$ cat config.mk
export PLATFORM = asap7
export DESIGN_NAME = rf_wb_arbiter
export DESIGN_NICKNAME = d
export VERILOG_FILES = /design/src/rtl/rf_wb_arbiter.sv
export SDC_FILE = /design/constraint.sdc
export NUM_CORES = 1
export LEC_CHECK = 0
export BUFFER_PORTS_ARGS = -buffer_cell BUFx2_ASAP7_75t_R
export CORE_MARGIN = 0.75
export CORE_UTILIZATION = 56
export CORNER = WC
export CTS_CLUSTER_DIAMETER = 8
export DETAILED_ROUTE_END_ITERATION = 10
export GPL_TIMING_DRIVEN = 0
export PLACE_DENSITY_LB_ADDON = 0.12
export SLEW_MARGIN = 0
export SYNTH_ARGS = -nofsm -noshare
export SYNTH_HDL_FRONTEND = slang
export SYNTH_SLANG_ARGS = --single-unit
$ cat constraint.sdc
# times in ps, capacitances in fF
create_clock -name clk -period 540 [get_ports clk]
set_clock_uncertainty 5 [all_clocks]
set_input_delay 54 -clock clk [delete_from_list [all_inputs] [get_ports clk]]
set_output_delay 54 -clock clk [all_outputs]
set_load 0.5 [all_outputs]
$ cat src/rtl/rf_wb_arbiter.sv
// Register-file writeback arbiter: in-order pipe port plus a FIFO-buffered
// long-latency port, with bounded starvation and a pending-destination mask.
module rf_wb_arbiter #(
    parameter int XLEN       = 32,
    parameter int DEPTH      = 2,
    parameter int STARVE_MAX = 4
) (
    input  logic                     clk,
    input  logic                     rst,
    input  logic                     p0_valid,
    output logic                     p0_ready,
    input  logic [4:0]               p0_rd,
    input  logic [XLEN-1:0]          p0_data,
    input  logic                     p1_valid,
    output logic                     p1_ready,
    input  logic [4:0]               p1_rd,
    input  logic [XLEN-1:0]          p1_data,
    output logic                     rf_we,
    output logic [4:0]               rf_waddr,
    output logic [XLEN-1:0]          rf_wdata,
    output logic [31:0]              pend_mask,
    output logic [$clog2(DEPTH):0]   fifo_count
);

    localparam int AW = $clog2(DEPTH);
    localparam int CW = AW + 1;

    typedef enum logic {
        PIPE_PRI,
        DRAIN
    } state_t;

    state_t            state_q, state_d;
    logic [3:0]        starve_q, starve_d;
    logic [AW-1:0]     rptr_q, rptr_d;
    logic [AW-1:0]     wptr_q, wptr_d;
    logic [CW-1:0]     count_q, count_d;
    logic [4:0]        fifo_rd_q [DEPTH];
    logic [4:0]        fifo_rd_d [DEPTH];
    logic [XLEN-1:0]   fifo_data_q [DEPTH];
    logic [XLEN-1:0]   fifo_data_d [DEPTH];
    logic              rf_we_q, rf_we_d;
    logic [4:0]        rf_waddr_q, rf_waddr_d;
    logic [XLEN-1:0]   rf_wdata_q, rf_wdata_d;

    logic              empty;
    logic              push;
    logic              pop;
    logic [4:0]        head_rd;
    logic [XLEN-1:0]   head_data;

    assign empty     = (count_q == '0);
    assign p1_ready  = (count_q != CW'(DEPTH));
    assign push      = p1_valid && p1_ready;
    assign head_rd   = fifo_rd_q[rptr_q];
    assign head_data = fifo_data_q[rptr_q];

    always_comb begin
        state_d    = state_q;
        starve_d   = starve_q;
        pop        = 1'b0;
        p0_ready   = 1'b1;
        rf_we_d    = 1'b0;
        rf_waddr_d = rf_waddr_q;
        rf_wdata_d = rf_wdata_q;
        unique case (state_q)
            PIPE_PRI: begin
                if (p0_valid && p0_rd != 5'd0) begin
                    rf_we_d    = 1'b1;
                    rf_waddr_d = p0_rd;
                    rf_wdata_d = p0_data;
                    starve_d   = empty ? 4'd0 : starve_q + 4'd1;
                end else begin
                    pop      = !empty;
                    starve_d = 4'd0;
                end
                if (!empty && starve_d >= 4'(STARVE_MAX)) begin
                    state_d = DRAIN;
                end
            end
            DRAIN: begin
                p0_ready = 1'b0;
                pop      = !empty;
                starve_d = 4'd0;
                state_d  = PIPE_PRI;
            end
        endcase
        // x0 heads are dropped on pop and never reach the write port
        if (pop && head_rd != 5'd0) begin
            rf_we_d    = 1'b1;
            rf_waddr_d = head_rd;
            rf_wdata_d = head_data;
        end
    end

    always_comb begin
        fifo_rd_d   = fifo_rd_q;
        fifo_data_d = fifo_data_q;
        if (push) begin
            fifo_rd_d[wptr_q]   = p1_rd;
            fifo_data_d[wptr_q] = p1_data;
        end
        wptr_d  = wptr_q + AW'(push);
        rptr_d  = rptr_q + AW'(pop);
        count_d = count_q + CW'(push) - CW'(pop);
    end

    always_comb begin
        pend_mask = '0;
        for (int i = 0; i < DEPTH; i++) begin
            if (CW'(i) < count_q) begin
                pend_mask[fifo_rd_q[rptr_q + AW'(i)]] = 1'b1;
            end
        end
        if (rf_we_q) begin
            pend_mask[rf_waddr_q] = 1'b1;
        end
        pend_mask[0] = 1'b0;
    end

    always_ff @(posedge clk or posedge rst) begin
        if (rst) begin
            state_q    <= PIPE_PRI;
            starve_q   <= '0;
            rptr_q     <= '0;
            wptr_q     <= '0;
            count_q    <= '0;
            rf_we_q    <= 1'b0;
            rf_waddr_q <= '0;
            rf_wdata_q <= '0;
        end else begin
            state_q    <= state_d;
            starve_q   <= starve_d;
            rptr_q     <= rptr_d;
            wptr_q     <= wptr_d;
            count_q    <= count_d;
            rf_we_q    <= rf_we_d;
            rf_waddr_q <= rf_waddr_d;
            rf_wdata_q <= rf_wdata_d;
        end
    end

    always_ff @(posedge clk) begin
        fifo_rd_q   <= fifo_rd_d;
        fifo_data_q <= fifo_data_d;
    end

    assign rf_we      = rf_we_q;
    assign rf_waddr   = rf_waddr_q;
    assign rf_wdata   = rf_wdata_q;
    assign fifo_count = count_q;

endmodule

$ cat asap7_excerpts/config.mk
# Excerpt of asap7/config.mk
# The design's config.mk overrides what is set with ?=.
export DONT_USE_CELLS          = *x1p*_ASAP7* *xp*_ASAP7*
export DONT_USE_CELLS          += SDF* ICG*
export IO_PLACER_H             ?= M4
export IO_PLACER_V             ?= M5
export PLACE_DENSITY ?= 0.60
export MIN_ROUTING_LAYER       ?= M2
export MIN_CLK_ROUTING_LAYER   ?= M4
export MAX_ROUTING_LAYER       ?= M7
$ cat asap7_excerpts/tech.lef
# Excerpt of asap7/lef/asap7_tech_1x_201209.lef
LAYER M2
  TYPE ROUTING ;
  DIRECTION HORIZONTAL ;
  WIDTH 0.018 ;
  PITCH 0.045 0.036 ;
END M2
LAYER M3
  TYPE ROUTING ;
  DIRECTION VERTICAL ;
  PITCH 0.036 ;
  WIDTH 0.018 ;
END M3
LAYER M4
  TYPE ROUTING ;
  DIRECTION HORIZONTAL ;
  PITCH 0.048 ;
  WIDTH 0.024 ;
END M4
LAYER M5
  TYPE ROUTING ;
  DIRECTION VERTICAL ;
  PITCH 0.048 ;
  WIDTH 0.024 ;
END M5
LAYER M6
  TYPE ROUTING ;
  DIRECTION HORIZONTAL ;
  PITCH 0.064 ;
  WIDTH 0.032 ;
END M6
LAYER M7
  TYPE ROUTING ;
  DIRECTION VERTICAL ;
  PITCH 0.064 ;
  WIDTH 0.032 ;
  TYPE ROUTING ;
  DIRECTION VERTICAL ;
END M7
# Excerpt of asap7/lef/asap7sc7p5t_28_R_1x_220121a.lef
SITE asap7sc7p5t
  CLASS CORE ;
  SIZE 0.054 BY 0.270 ;
END asap7sc7p5t
$ cat asap7_excerpts/setRC.tcl
# Excerpt of asap7/setRC.tcl
# Resistance in kohm and capacitance in fF, per um of wire. Final timing uses extracted values instead.
set_layer_rc -layer M2 -resistance 4.62311E-02 -capacitance 1.84542E-01
set_layer_rc -layer M3 -resistance 3.63251E-02 -capacitance 1.53955E-01
set_layer_rc -layer M4 -resistance 2.03083E-02 -capacitance 1.89434E-01
set_layer_rc -layer M5 -resistance 1.93005E-02 -capacitance 1.71593E-01
set_layer_rc -layer M6 -resistance 1.18619E-02 -capacitance 1.76146E-01
set_layer_rc -layer M7 -resistance 1.25311E-02 -capacitance 1.47030E-01
set_wire_rc -signal -resistance 3.23151E-02 -capacitance 1.73323E-01
set_wire_rc -clock -resistance 5.13971E-02 -capacitance 1.44549E-01
$ cat asap7_excerpts/cells.lib
/* Parts of the Liberty data used for synthesis and timing (excerpt, values as in the source).
   Cells: for some kinds of gate, the type with the most total area after synthesis (run 1). It also
   covers part of the worst setup path after synthesis (run 1). Delay tables are given for some arcs
   of that path, cut to the rows and columns near its slews and loads. Where several tables fit an
   arc's edges, the slowest sets its delay; tables that set no delay on this path are left out.
   Units and nominal conditions, the same in each file, are given once. Other cells, attributes and
   tables are omitted. */
/* asap7/lib/NLDM/asap7sc7p5t_AO_RVT_SS_nldm_211120.lib.gz */
library (asap7sc7p5t_AO_RVT_SS_nldm_211120) {
  delay_model : table_lookup;
  capacitive_load_unit (1,ff);
  leakage_power_unit : "1pW";
  time_unit : "1ps";
  voltage_unit : "1V";
  nom_temperature : 100;
  nom_voltage : 0.63;
  operating_conditions (PVT_0P63V_100C) {
    process : 1;
    temperature : 100;
    voltage : 0.63;
  }
  lu_table_template (delay_template_7x7_x1) {
    variable_1 : input_net_transition;
    variable_2 : total_output_net_capacitance;
  }
  cell (AO21x1_ASAP7_75t_R) {
    area : 0.08748;
    leakage_power () {
      value : 1595.57;
    }
    pin (Y) {
      direction : output;
      function : "(A1 * A2) + (B)";
    }
    pin (A1) {
      direction : input;
      capacitance : 0.514506;
    }
    pin (A2) {
      direction : input;
      capacitance : 0.528252;
    }
    pin (B) {
      direction : input;
      capacitance : 0.529141;
    }
  }
  cell (AO31x2_ASAP7_75t_R) {
    area : 0.23328;
    pin (Y) {
      direction : output;
      function : "(A1 * A2 * A3) + (B)";
      timing () {
        related_pin : "B";
        timing_sense : positive_unate;
        timing_type : combinational;
        when : "(A1 * A2 * !A3)";
        cell_rise (delay_template_7x7_x1) {
          index_1 ("20, 40, 80");
          index_2 ("1.44, 2.88");
          values ( \
            "37.6238, 43.8042", \
            "44.8212, 51.1757", \
            "57.4569, 63.8249" \
          );
        }
      }
    }
    pin (A1) {
      direction : input;
      capacitance : 1.02485;
    }
    pin (A2) {
      direction : input;
      capacitance : 0.952211;
    }
    pin (A3) {
      direction : input;
      capacitance : 0.942882;
    }
    pin (B) {
      direction : input;
      capacitance : 0.85922;
    }
  }
  cell (AOI21x1_ASAP7_75t_R) {
    area : 0.11664;
    pin (Y) {
      direction : output;
      function : "(!A1 * !B) + (!A2 * !B)";
      timing () {
        related_pin : "B";
        timing_sense : negative_unate;
        timing_type : combinational;
        when : "(A1 * !A2)";
        cell_rise (delay_template_7x7_x1) {
          index_1 ("10, 20, 40");
          index_2 ("0.36, 0.72, 1.44");
          values ( \
            "14.0341, 16.4854, 21.2389", \
            "17.0664, 19.4792, 24.1901", \
            "21.4104, 24.5949, 30.3571" \
          );
        }
      }
    }
    pin (A1) {
      direction : input;
      capacitance : 1.02945;
    }
    pin (A2) {
      direction : input;
      capacitance : 0.885352;
    }
    pin (B) {
      direction : input;
      capacitance : 1.06635;
    }
  }
  cell (AOI221x1_ASAP7_75t_R) {
    area : 0.20412;
    pin (Y) {
      direction : output;
      function : "(!A1 * !B1 * !C) + (!A1 * !B2 * !C) + (!A2 * !B1 * !C) + (!A2 * !B2 * !C)";
      timing () {
        related_pin : "B1";
        timing_sense : negative_unate;
        timing_type : combinational;
        when : "(A1 * !A2 * B2 * !C)";
        cell_fall (delay_template_7x7_x1) {
          index_1 ("20, 40");
          index_2 ("2.88, 5.76, 11.52");
          values ( \
            "42.5772, 67.8615, 117.998", \
            "49.2648, 74.58, 124.757" \
          );
        }
      }
    }
    pin (A1) {
      direction : input;
      capacitance : 0.820883;
    }
    pin (A2) {
      direction : input;
      capacitance : 0.775728;
    }
    pin (B1) {
      direction : input;
      capacitance : 0.822134;
    }
    pin (B2) {
      direction : input;
      capacitance : 0.782233;
    }
    pin (C) {
      direction : input;
      capacitance : 0.816621;
    }
  }
}
/* asap7/lib/NLDM/asap7sc7p5t_INVBUF_RVT_SS_nldm_220122.lib.gz */
library (asap7sc7p5t_INVBUF_RVT_SS_nldm_211120) {
  lu_table_template (delay_template_7x7_x1) {
    variable_1 : input_net_transition;
    variable_2 : total_output_net_capacitance;
  }
  cell (BUFx2_ASAP7_75t_R) {
    area : 0.0729;
    pin (Y) {
      direction : output;
      function : "A";
      timing () {
        related_pin : "A";
        timing_sense : positive_unate;
        timing_type : combinational;
        cell_fall (delay_template_7x7_x1) {
          index_1 ("40, 80, 160");
          index_2 ("1.44, 2.88, 5.76");
          values ( \
            "39.9892, 44.6455, 52.5143", \
            "51.0861, 56.051, 64.2226", \
            "65.5947, 71.0918, 79.6918" \
          );
        }
      }
    }
    pin (A) {
      direction : input;
      capacitance : 0.5065;
    }
  }
  cell (BUFx6f_ASAP7_75t_R) {
    area : 0.1458;
    pin (Y) {
      direction : output;
      function : "A";
      timing () {
        related_pin : "A";
        timing_sense : positive_unate;
        timing_type : combinational;
        cell_rise (delay_template_7x7_x1) {
          index_1 ("20, 40");
          index_2 ("2.88, 5.76");
          values ( \
            "26.0903, 29.8465", \
            "32.6793, 36.4116" \
          );
        }
      }
    }
    pin (A) {
      direction : input;
      capacitance : 1.11924;
    }
  }
}
/* asap7/lib/NLDM/asap7sc7p5t_SEQ_RVT_SS_nldm_220123.lib */
library (asap7sc7p5t_SEQ_RVT_SS_nldm_220123) {
  lu_table_template (delay_template_7x7) {
    variable_1 : input_net_transition;
    variable_2 : total_output_net_capacitance;
  }
  cell (DFFASRHQNx1_ASAP7_75t_R) {
    area : 0.37908;
    pin (QN) {
      direction : output;
      function : "IQN";
      timing () {
        related_pin : "CLK";
        timing_sense : non_unate;
        timing_type : rising_edge;
        cell_rise (delay_template_7x7) {
          index_1 ("5, 10");
          index_2 ("0.72, 1.44");
          values ( \
            "75.4111, 83.5419", \
            "77.2531, 85.3986" \
          );
        }
      }
    }
    pin (CLK) {
      direction : input;
      capacitance : 0.433982;
    }
    pin (D) {
      direction : input;
      capacitance : 0.527811;
    }
    pin (RESETN) {
      direction : input;
      capacitance : 0.704025;
    }
    pin (SETN) {
      direction : input;
      capacitance : 1.02641;
    }
    ff (IQN,IQNN) {
      clear : "!SETN";
      clocked_on : "CLK";
      next_state : "!D";
      preset : "!RESETN";
    }
  }
  cell (DFFHQNx1_ASAP7_75t_R) {
    area : 0.2916;
    leakage_power () {
      value : 3148.24;
    }
    pin (QN) {
      direction : output;
      function : "IQN";
    }
    pin (CLK) {
      direction : input;
      capacitance : 0.446638;
    }
    pin (D) {
      direction : input;
      capacitance : 0.524726;
    }
    ff (IQN,IQNN) {
      clocked_on : "CLK";
      next_state : "!D";
    }
  }
}
/* asap7/lib/NLDM/asap7sc7p5t_SIMPLE_RVT_SS_nldm_211120.lib.gz */
library (asap7sc7p5t_SIMPLE_RVT_SS_nldm_211120) {
  lu_table_template (delay_template_7x7_x1) {
    variable_1 : input_net_transition;
    variable_2 : total_output_net_capacitance;
  }
  cell (AND3x1_ASAP7_75t_R) {
    area : 0.08748;
    leakage_power () {
      value : 1507.8;
    }
    pin (Y) {
      direction : output;
      function : "(A * B * C)";
    }
    pin (A) {
      direction : input;
      capacitance : 0.548668;
    }
    pin (B) {
      direction : input;
      capacitance : 0.511133;
    }
    pin (C) {
      direction : input;
      capacitance : 0.510343;
    }
  }
  cell (AND4x1_ASAP7_75t_R) {
    area : 0.10206;
    pin (Y) {
      direction : output;
      function : "(A * B * C * D)";
      timing () {
        related_pin : "A";
        timing_sense : positive_unate;
        timing_type : combinational;
        cell_rise (delay_template_7x7_x1) {
          index_1 ("10, 20, 40");
          index_2 ("0.72, 1.44");
          values ( \
            "40.2212, 46.7125", \
            "42.5681, 49.0651", \
            "48.3751, 54.798" \
          );
        }
      }
    }
    pin (A) {
      direction : input;
      capacitance : 0.553061;
    }
    pin (B) {
      direction : input;
      capacitance : 0.510941;
    }
    pin (C) {
      direction : input;
      capacitance : 0.507309;
    }
    pin (D) {
      direction : input;
      capacitance : 0.526481;
    }
  }
  cell (NOR2x1_ASAP7_75t_R) {
    area : 0.08748;
    leakage_power () {
      value : 1352.53;
    }
    pin (Y) {
      direction : output;
      function : "(!A * !B)";
    }
    pin (A) {
      direction : input;
      capacitance : 0.940205;
    }
    pin (B) {
      direction : input;
      capacitance : 0.955654;
    }
  }
}
Cells and area after synthesis (run 1), for the excerpt's cell types
{"lib_cell": "DFFHQNx1", "count": 74, "total_area_um2": 21.578}
{"lib_cell": "DFFASRHQNx1", "count": 47, "total_area_um2": 17.817}
{"lib_cell": "AO21x1", "count": 119, "total_area_um2": 10.410}
{"lib_cell": "NOR2x1", "count": 82, "total_area_um2": 7.173}
{"lib_cell": "AND3x1", "count": 39, "total_area_um2": 3.412}
{"lib_cell": "AOI21x1", "count": 23, "total_area_um2": 2.683}
{"lib_cell": "BUFx2", "count": 28, "total_area_um2": 2.041}
{"lib_cell": "BUFx6f", "count": 3, "total_area_um2": 0.437}
{"lib_cell": "AND4x1", "count": 3, "total_area_um2": 0.306}
{"lib_cell": "AO31x2", "count": 1, "total_area_um2": 0.233}
{"lib_cell": "AOI221x1", "count": 1, "total_area_um2": 0.204}
{"lib_cell": "types not in the excerpt (21)", "count": 263, "total_area_um2": 23.926}
{"lib_cell": "all cells", "count": 683, "total_area_um2": 90.221}

Worst setup path after synthesis (run 1), arc by arc
OpenSTA, ideal clock, no wires.
{"block": "synth_launch", "kind": "register to register", "launch_clk_at_ps": 0.0}
{"lib_cell": "DFFASRHQNx1", "pins": "CLK -> QN", "edges": "rise -> rise", "input_transition_ps": 0.0, "load_cap_fF": 1.12, "cell_delay_ps": 78.1, "out_arrival_ps": 78.1}
{"lib_cell": "BUFx6f", "pins": "A -> Y", "edges": "rise -> rise", "input_transition_ps": 36.4, "load_cap_fF": 4.85, "cell_delay_ps": 34.1, "out_arrival_ps": 112.1}
{"lib_cell": "AND4x1", "pins": "A -> Y", "edges": "rise -> rise", "input_transition_ps": 18.4, "load_cap_fF": 0.86, "cell_delay_ps": 43.5, "out_arrival_ps": 155.6}
{"lib_cell": "AO31x2", "pins": "B -> Y", "edges": "rise -> rise", "input_transition_ps": 26.0, "load_cap_fF": 2.83, "cell_delay_ps": 45.8, "out_arrival_ps": 201.4}
{"lib_cell": "AOI221x1", "pins": "B1 -> Y", "edges": "rise -> fall", "input_transition_ps": 29.6, "load_cap_fF": 4.69, "cell_delay_ps": 61.7, "out_arrival_ps": 263.1}
{"lib_cell": "BUFx2", "pins": "A -> Y", "edges": "fall -> fall", "input_transition_ps": 106.3, "load_cap_fF": 4.33, "cell_delay_ps": 65.2, "out_arrival_ps": 328.2}
{"lib_cell": "AO32x1", "pins": "B1 -> Y", "edges": "fall -> fall", "input_transition_ps": 32.0, "load_cap_fF": 1.06, "cell_delay_ps": 52.5, "out_arrival_ps": 380.7}
{"lib_cell": "AOI21x1", "pins": "B -> Y", "edges": "fall -> rise", "input_transition_ps": 22.0, "load_cap_fF": 0.53, "cell_delay_ps": 18.7, "out_arrival_ps": 399.4}
{"block": "synth_capture", "arrival_time_ps": 399.4, "t_required_ps": 497.9, "setup_slack_ps": 98.4}

==> impl_metrics.ini, run 1 <==
[status]
status = finished, violations left
violations = setup timing

[critical_path]
cp_top_family = compound AO/OA/AOI/OAI gates
critPathArrivalTime_ps = 529
crit_top_cell = BUFx6f
endpoint_kind = output port
r2r-start = rptr_q
cp_cell_sequence = BUFx6f > BUFx6f > AND2x4 > AO21x2 > AND3x1 > AO32x1 > AO21x1 > BUFx3
cp_max_fo = 8
slowest_delay_ps = 94
cp_num_buf_inv = 3
critical_path_class = reg2out
startpoint = rptr_q
critPathSlowestCell = DFFASRHQNx1
worst_ep_required_time_ps = 481
worst_setup_path_start_kind = flip-flop

[logic_synthesis]
synth_seq_cells = 121
netlist_area_um2 = 90.2
avgSynthCellArea_um2 = 0.132
synth-seq-area-share_pct = 43.7
synth_cells = 683
yosys_warnings = 1
synth_cell_types = 32

[drt]
dr_total_vias = 8279
drc_errors = 0
vias_per_cell = 7.19
drtIter0Drc = 282
m4WireLength_um = 309
top_layer = M5
wl_per_cell_um = 2.06
antenna_left = 0
drtPass1Iterations = 4
routed_wirelength_um = 2370
wirelength_m2_um = 792
dr_wl_m3_um = 1170

[place]
post-place-ws_ps = 36.5
port_buffers = 150
dpl.cell_count = 973
gp_congestion = 0.573
dpl.hpwl_um = 1630

[global_route]
grt_pass1_wl_um = 3690
grt_pass1_vias = 7783
overflow = 0
groute.usage.overall_pct = 14.5
grt_max_degree = 21

[layout]
drive_gt1_share_pct = 43.3
final_cells = 1151
final_common_cell = BUFx2
antenna_cells = 0
post-route-util_pct = 79.5
layout_common_cells = 285 x BUFx2, 114 x AO21x1, 81 x NOR2x1
fin_nets = 1124
area_growth_pct = 38.3

[timing]
drv_slew = 0
max_freq_ghz = 1.70
worst_slew_margin_rel_pct = 64.3
timing.final.crit_share_pct = 109
finalSetupViolCount = 31
rsz0062_at_grt = true
timing.hold.ws_ps = 6.24
hold_viol = 0
tightest_slew_ps = 114
finalSetupTns_ps = -1091
min_period_ps = 588
worst_slack_ps = -47.6

[flow_run]
cap_violations = 0

[cts]
cts_made_buffers = 17
cts_tree = done
htreeDepth = 4
cts.sinks = 121
cts.path.max_buffers = 2
clk_pin_slew_ps = 21
clock-root-buffer = BUFx4
clk_latency_ps = 122

[die]
dieArea_um2 = 201
fp.dieH_um = 14.2
ios = 152
initial_core_util_pct = 57.5
core_area_um2 = 157
die_w_um = 14.2
core.rowCount = 46

[pwr]
total_leakage_power_uw = 1.41
power_frac_comb_pct = 49.5
clkPwrFrac_pct = 17.7
p_sw_share_pct = 35.6
seqPwrFrac_pct = 32.8
p_int_uw = 914
power.switching_uw = 507
ir_worst_vdd_v = 0.00394
pwr_density_cell_mw_per_mm2 = 11400

[worst_hold_path]
hp-class = in2reg
hp-start = p0_rd[0]
## path summary, 6_finish.rpt
path                       slack, ps            to  cells after the start
min in group asynchronous         28  rf_wdata[25]                      5
max                              -48  pend_mask[9]                      8
min                                6   rf_waddr[0]                      3
min reg2reg                       79   rf_wdata[2]                      1
max reg2reg                       33  rf_wdata[13]                      9
max in group asynchronous        351   rf_wdata[4]                      7
## worst reg2reg max path: cells and delay by family, from the launching register on
kind | cells | stage delay, ps
AOI/OAI and AO/OA | 4 | 204
buffers and inverters | 4 | 155
DFF | 1 | 88
and+or+nand+nor | 1 | 45
## routing by layer
layer	vias to the layer above	GRT usage, %
M1	3073	-
M2	4289	31.9
M3	790	30.3
M4	127	3.95
M5	0	4.57
M6	0	0
M7	-	0
## power groups by stage
stage | Sequential (uW) | Clock [uW] | Combinational [uW]
after global placement | 467 | 0 | 622
after CTS | 465 | 252 | 686
after floorplan | 460 | 0 | 496
final | 466 | 252 | 703
after global routing | 472 | 260 | 730
after detailed placement | 469 | 0 | 633
## area by class of cell
class                   count  area (um^2)
plain buffers              44         4.04
clock buffers              27         5.35
clock inverters             5        0.671
fillers                   696         32.2
inverters                  77         3.43
multi-input cells         439         44.4
flip-flops and latches    121         39.4
well taps                  92         2.68
tie cells                  48         2.10
repair buffers            298         22.7
## synth_stat cells, drive strengths merged
master / instances / share of area [%]
XOR2: 1 / 0.18
AO32: 30 / 3.9
TIELO: 1 / 0.048
OR2: 2 / 0.19
XNOR2: 3 / 0.53
AO222: 2 / 0.39
AOI21: 23 / 3.0
AND3: 39 / 3.8
DFFASRHQN: 47 / 20
AO22: 7 / 1.0
AND2: 34 / 3.4
OR5: 1 / 0.13
INV: 77 / 3.7
AO21: 119 / 12
NAND2: 23 / 2.2
NOR3: 1 / 0.18
OA21: 3 / 0.34
TIEHI: 1 / 0.048
NOR2: 82 / 8.0
OAI21: 1 / 0.13
AO221: 32 / 5.2
OR3: 12 / 1.2
DFFHQN: 74 / 24
OA211: 19 / 2.5
BUF: 44 / 4.0
AND4: 3 / 0.34
AOI221: 1 / 0.23
AO31: 1 / 0.26
## repair_timing
| item | in CTS | in global routing |
|---|---|---|
| resized for setup | 62 | 9 |
| endpoints found under the hold margin | 123 | 7 |
| endpoints found under the setup margin | 31 | 39 |
| pin swaps | 33 | 17 |
| cloned | 2 | 0 |
| setup buffers | 5 | 4 |
| hold buffers | 132 | 3 |
## kinds of logic (layout without fill, tap and decap cells)
kind of cell | Yosys count | after routing | share of synthesized area, %
other cells | 2 | 48 | 0.0970
compound gates | 238 | 238 | 28.4
xor+xnor | 4 | 4 | 0.711
buf+inv | 121 | 451 | 7.76
flops | 121 | 121 | 43.7
simple gates | 197 | 197 | 19.4
## metrics by stage
step / total power, uW / area, um^2
floorplan: 956 / 92.2
finish: 1420 / 125
detailed placement: 1100 / 106
global placement: 1090 / 106
global route: 1460 / 125
CTS: 1400 / 124
## registers in the layout (all words and copies together) (netlist names)
| name | flops |
|---|---|
| fifo_data_q | 64 |
| rf_wdata | 32 |
| fifo_rd_q | 10 |
| rf_waddr | 5 |
| starve_q | 4 |
| fifo_count | 2 |
| rf_we | 1 |
| rptr_q | 1 |
| state_q | 1 |
| wptr_q | 1 |
Note: power is estimated with default switching activity, not from simulation.
==> run 2: changes to the inputs <==
--- a/config.mk
+++ b/config.mk
@@ -7,7 +7,7 @@
 export LEC_CHECK = 0
 export BUFFER_PORTS_ARGS = -buffer_cell BUFx2_ASAP7_75t_R
 export CORE_MARGIN = 0.75
-export CORE_UTILIZATION = 56
+export CORE_UTILIZATION = 60
 export CORNER = WC
 export CTS_CLUSTER_DIAMETER = 8
 export DETAILED_ROUTE_END_ITERATION = 10
==> constraint.sdc (replaced) <==
# times in ps, capacitances in fF
create_clock -name clk -period 700 [get_ports clk]
set_clock_uncertainty 5 [all_clocks]
set_input_delay 70 -clock clk [delete_from_list [all_inputs] [get_ports clk]]
set_output_delay 70 -clock clk [all_outputs]
set_load 0.5 [all_outputs]
==> run 2 against run 1 <==
  * The run now ends clean
  * Non-clock buffer count decreased by 53
  * Combinational power is 28% lower
  * Critical path depth did not move
  * Largest cell class unchanged
  * Largest power group unchanged
  * Highest routed layer unchanged
==> impl_metrics.ini, run 2 (synthesis gave the netlist of run 1 again) <==
[critical_path]
critical_path_class = reg2out
worst_ep_required_time_ps = 625
cp_max_fo = 10
r2r-start = rptr_q
critPathArrivalTime_ps = 565
worst_setup_path_start_kind = flip-flop
startpoint = rptr_q
endpoint_kind = output port
reg2reg_depth = 7

[cts]
cts.path.max_buffers = 2
htreeDepth = 4
clk_pin_slew_ps = 21
cts.sinks = 121
clock-root-buffer = BUFx4
cts_tree = done
post_cts_resized = 0
cts_made_buffers = 17
clk_latency_ps = 122

[drt]
wl_per_cell_um = 2.12
drtIter0Drc = 281
drc_errors = 0
routed_wirelength_um = 2320
vias_per_cell = 7.34
antenna_left = 0
drtPass1Iterations = 6
dr_total_vias = 8027

[global_route]
overflow = 0
groute.usage.overall_pct = 14.4
grt_pass1_wl_um = 3560
grt_pass1_vias = 7381
grt_max_degree = 21

[die]
fp.dieH_um = 13.8
core_area_um2 = 148
dieArea_um2 = 189
die_w_um = 13.8
ios = 152
initial_core_util_pct = 60.8
core.rowCount = 45

[pwr]
clkPwrFrac_pct = 17.6
power.switching_uw = 378
pwr_density_cell_mw_per_mm2 = 8850
ir_worst_vdd_v = 0.00270
p_sw_share_pct = 36.1
total_leakage_power_uw = 1.29
p_int_uw = 669
power_frac_comb_pct = 48.1
seqPwrFrac_pct = 34.3

[timing]
max_freq_ghz = 1.56
drv_slew = 0
timing.final.crit_share_pct = 91.4
finalSetupViolCount = 0
timing.hold.ws_ps = 3.74
min_period_ps = 640
tightest_slew_ps = 168
hold_viol = 0
worst_slack_ps = 60.4
finalSetupTns_ps = 0
rsz0062_at_grt = false
worst_slew_margin_rel_pct = 47.5

[worst_hold_path]
hp-class = in2reg
whs_path_depth = 4
hp-start = p0_data[22]

[place]
post-place-ws_ps = 186
gp_congestion = 0.562
placed_area_um2 = 106
port_buffers = 150
dpl.hpwl_um = 1630

[layout]
final_common_cell = BUFx2
area_growth_pct = 31.4
fin_nets = 1071
antenna_cells = 0
layout_common_cells = 274 x BUFx2, 119 x AO21x1, 82 x NOR2x1
top_register = fifo_data_q
largest_reg_flops = 64
drive_gt1_share_pct = 38.4
design_area_um2 = 119

[status]
status = complete, no violations

[flow_run]
cap_violations = 0
## run 2: through the flow
step,std cells,util [%],total power [uW]
3_5_place_dp,971,71.7,851
3_3_place_gp,969,71.3,840
6_report,1094,79.9,1050
2_1_floorplan,729,-,737
5_1_grt,1094,79.9,1080
4_1_cts,1068,78.7,1040
## run 2: path summary, 6_finish.rpt
path                                 end  slack [ps]
hold / removal              rf_wdata[22]           4
setup / recovery           pend_mask[25]          60
min in group asynchronous   rf_wdata[27]          14
max in group asynchronous   rf_wdata[16]         528
setup reg to reg             rf_wdata[6]         189
hold reg to reg              rf_wdata[0]          80
## run 2: power groups by stage
stage / clock [uW] / combinational, uW / sequential [uW]
floorplan: 0 / 382 / 355
detailed placement: 0 / 489 / 363
CTS: 184 / 496 / 359
finish: 185 / 505 / 359
global placement: 0 / 479 / 361
global route: 191 / 527 / 364
## run 2: critical path: stages (launching register included)
cell	delay, ps
DFFASRHQNx1	92
BUFx6f	39
INVx2	27
BUFx2	66
AOI21x1	56
AND3x1	47
AO32x1	50
AO21x1	35
BUFx2	29
## run 2: final cells by class
cell class / instances / area, um^2
Multi-Input combinational cell: 439 / 43.7
Sequential cell: 121 / 39.4
Fill cell: 727 / 29.7
Timing Repair Buffer: 245 / 18.2
Clock buffer: 27 / 5.19
Buffer: 44 / 3.62
Inverter: 77 / 3.40
Tap cell: 90 / 2.62
Tie cell: 48 / 2.10
Clock inverter: 3 / 0.262
## run 2: what timing repair did
item | 4_1_cts | 5_1_grt
setup buffers | 0 | 0
endpoints found under the hold margin | 111 | 36
hold buffers | 67 | 26
## run 2: per-layer routing
layer | wire, um | vias to the layer above | global-route usage, %
M4 | 302 | 115 | 4.41
M3 | 1170 | 732 | 30.0
M2 | 770 | 4215 | 32.3
M6 | 0 | 0 | 0
M1 | - | 2965 | -
M7 | 0 | - | 0
M5 | 77 | 0 | 3.59
==> run 3: changes to the inputs <==
--- a/config.mk
+++ b/config.mk
@@ -9,6 +9,7 @@
 export CORE_MARGIN = 0.75
 export CORE_UTILIZATION = 60
 export CORNER = WC
+export CTS_BUF_LIST = BUFx8_ASAP7_75t_R
 export CTS_CLUSTER_DIAMETER = 8
 export DETAILED_ROUTE_END_ITERATION = 10
 export GPL_TIMING_DRIVEN = 0
==> run 3 against run 2 <==
  * Clock-buffer cell count is 8 lower
  * Register-to-register slack improved by 6 ps
  * Global-route usage fell by 0.75 points
  * Sequential power barely moved
  * Die area did not move
  * Cell count shrank 8.4%
  * Non-clock buffer count shrank 92
  * Hold slack gained 6.3 ps
  * Sequential cell count stayed put
  * Worst setup slack better by 33 ps
==> impl_metrics.ini, run 3 (synthesis gave the netlist of run 1 again) <==
[timing]
timing.hold.ws_ps = 10.0
max_freq_ghz = 1.65
worst_slew_margin_rel_pct = 48.4
finalSetupViolCount = 0
tightest_slew_ps = 165
finalSetupTns_ps = 0
hold_viol = 0
min_period_ps = 607
timing.final.crit_share_pct = 86.6
drv_slew = 0
rsz0062_at_grt = false

[status]
status = complete, no violations

[layout]
drive_gt1_share_pct = 31.9
final_cells = 1002
fin_nets = 979
regArea_um2 = 39.4
final_common_cell = BUFx2
area_growth_pct = 22.4
top_register = fifo_data_q
antenna_cells = 0
layout_common_cells = 179 x BUFx2, 119 x AO21x1, 82 x NOR2x1
multiInputGateArea_um2 = 43.7
largest_reg_flops = 64
fill_cells = 792

[critical_path]
reg2reg_depth = 6
worst_ep_required_time_ps = 625
critical_path_class = reg2out
r2r_slack_ps = 195
critPathArrivalTime_ps = 532
endpoint_kind = output port
cp_max_fo = 10
worst_setup_path_start_kind = flip-flop
timing.rr.end = rf_wdata[2]
r2r-start = fifo_rd_q[7]

[drt]
drc_errors = 0
wl_per_cell_um = 2.13
drtIter0Drc = 250
routed_wirelength_um = 2140
drtPass1Iterations = 4
vias_per_cell = 7.46
dr_total_vias = 7474
antenna_left = 0

[global_route]
groute.usage.overall_pct = 13.7
grt_pass1_vias = 7017
overflow = 0
top_usage_layer = M2
grt_max_degree = 21
use_m2_pct = 31.5
grtUsagem4_pct = 4.18
grtUsagem3_pct = 27.3
grt_pass1_wl_um = 3370

[cts]
post_cts_resized = 0
cts_made_buffers = 17
cts_tree = done
clk_latency_ps = 89
clk_pin_slew_ps = 22
cts.sinks = 121
clock-root-buffer = BUFx8
cts.path.max_buffers = 2
htreeDepth = 4

[worst_hold_path]
hp-class = in2reg
whs_path_depth = 2
hold_end = fifo_data_q[13]
hp-start = p1_data[13]

[place]
dpl.hpwl_um = 1630
gp_congestion = 0.562
port_buffers = 150
dpl.cell_count = 971

[pwr]
ir_worst_vdd_v = 0.00264
total_leakage_power_uw = 1.16
pwr_density_cell_mw_per_mm2 = 8950

[die]
ios = 152
dieArea_um2 = 189
core_area_um2 = 148
initial_core_util_pct = 60.8
fp.dieH_um = 13.8
die_w_um = 13.8
core.rowCount = 45

[flow_run]
cap_violations = 0
## run 3: changes by cell type in the layout (fill, tap and decap cells not counted), sizes merged
| cell | before | now |
|---|---|---|
| BUF | 316 | 216 |
| INV | 80 | 88 |
## run 3: power breakdown
group          internal, uW  switching [uW]
clock                  75.4            60.1
combinational           244             249
sequential              299            59.4
total                   619             369
## run 3: per-layer routing
layer / vias to the layer above / wire, um / part of all wire [%]
M1: 2781 / - / -
M2: 3937 / 751 / 35
M3: 651 / 1020 / 48
M4: 105 / 283 / 13
M5: 0 / 75 / 3.5
M6: 0 / 0 / 0
M7: - / 0 / 0
## run 3: worst max-delay path, stage by stage, from the launching register on
cell and delay [ps]:
DFFASRHQNx1 92, BUFx6f 39, INVx2 27, BUFx2 66, AOI21x1 57, AND3x1 47, AO32x1 49, AO21x1 35
BUFx2 29
## run 3: cell type report
class	count	share of cell area, %
clock inverter	11	0.647
sequential	121	35.7
tap	90	2.38
timing repair buffer	153	10.4
tie	48	1.90
inverter	77	3.08
buffer	44	3.27
multi-input combinational	439	39.6
clock buffer	19	3.01
## run 3: repair_timing
item,4_1_cts,5_1_grt
hold buffers,1,0
setup buffers,0,0
endpoints found under the hold margin,10,0
## run 3: stage by stage
step	util [%]	total power (uW)	area, um^2	setup WS (ps)
2_1_floorplan	-	737	92.2	254
3_3_place_gp	71.3	840	106	190
3_5_place_dp	71.7	851	106	186
4_1_cts	74.5	985	110	99.0
5_1_grt	74.5	1020	110	76.4
6_report	74.5	988	110	93.5
## run 3: how the worst max path moves through the flow
stage	startpoint	end	slack [ps]	cells past startpoint
detailed placement	p0_rd[0]	rf_wdata[5]	186	7
floorplan	rptr_q	pend_mask[10]	254	8
global placement	p0_rd[0]	rf_wdata[2]	190	7
finish	rptr_q	pend_mask[25]	93	8
global route	rptr_q	pend_mask[25]	76	8
CTS	rptr_q	pend_mask[29]	99	8
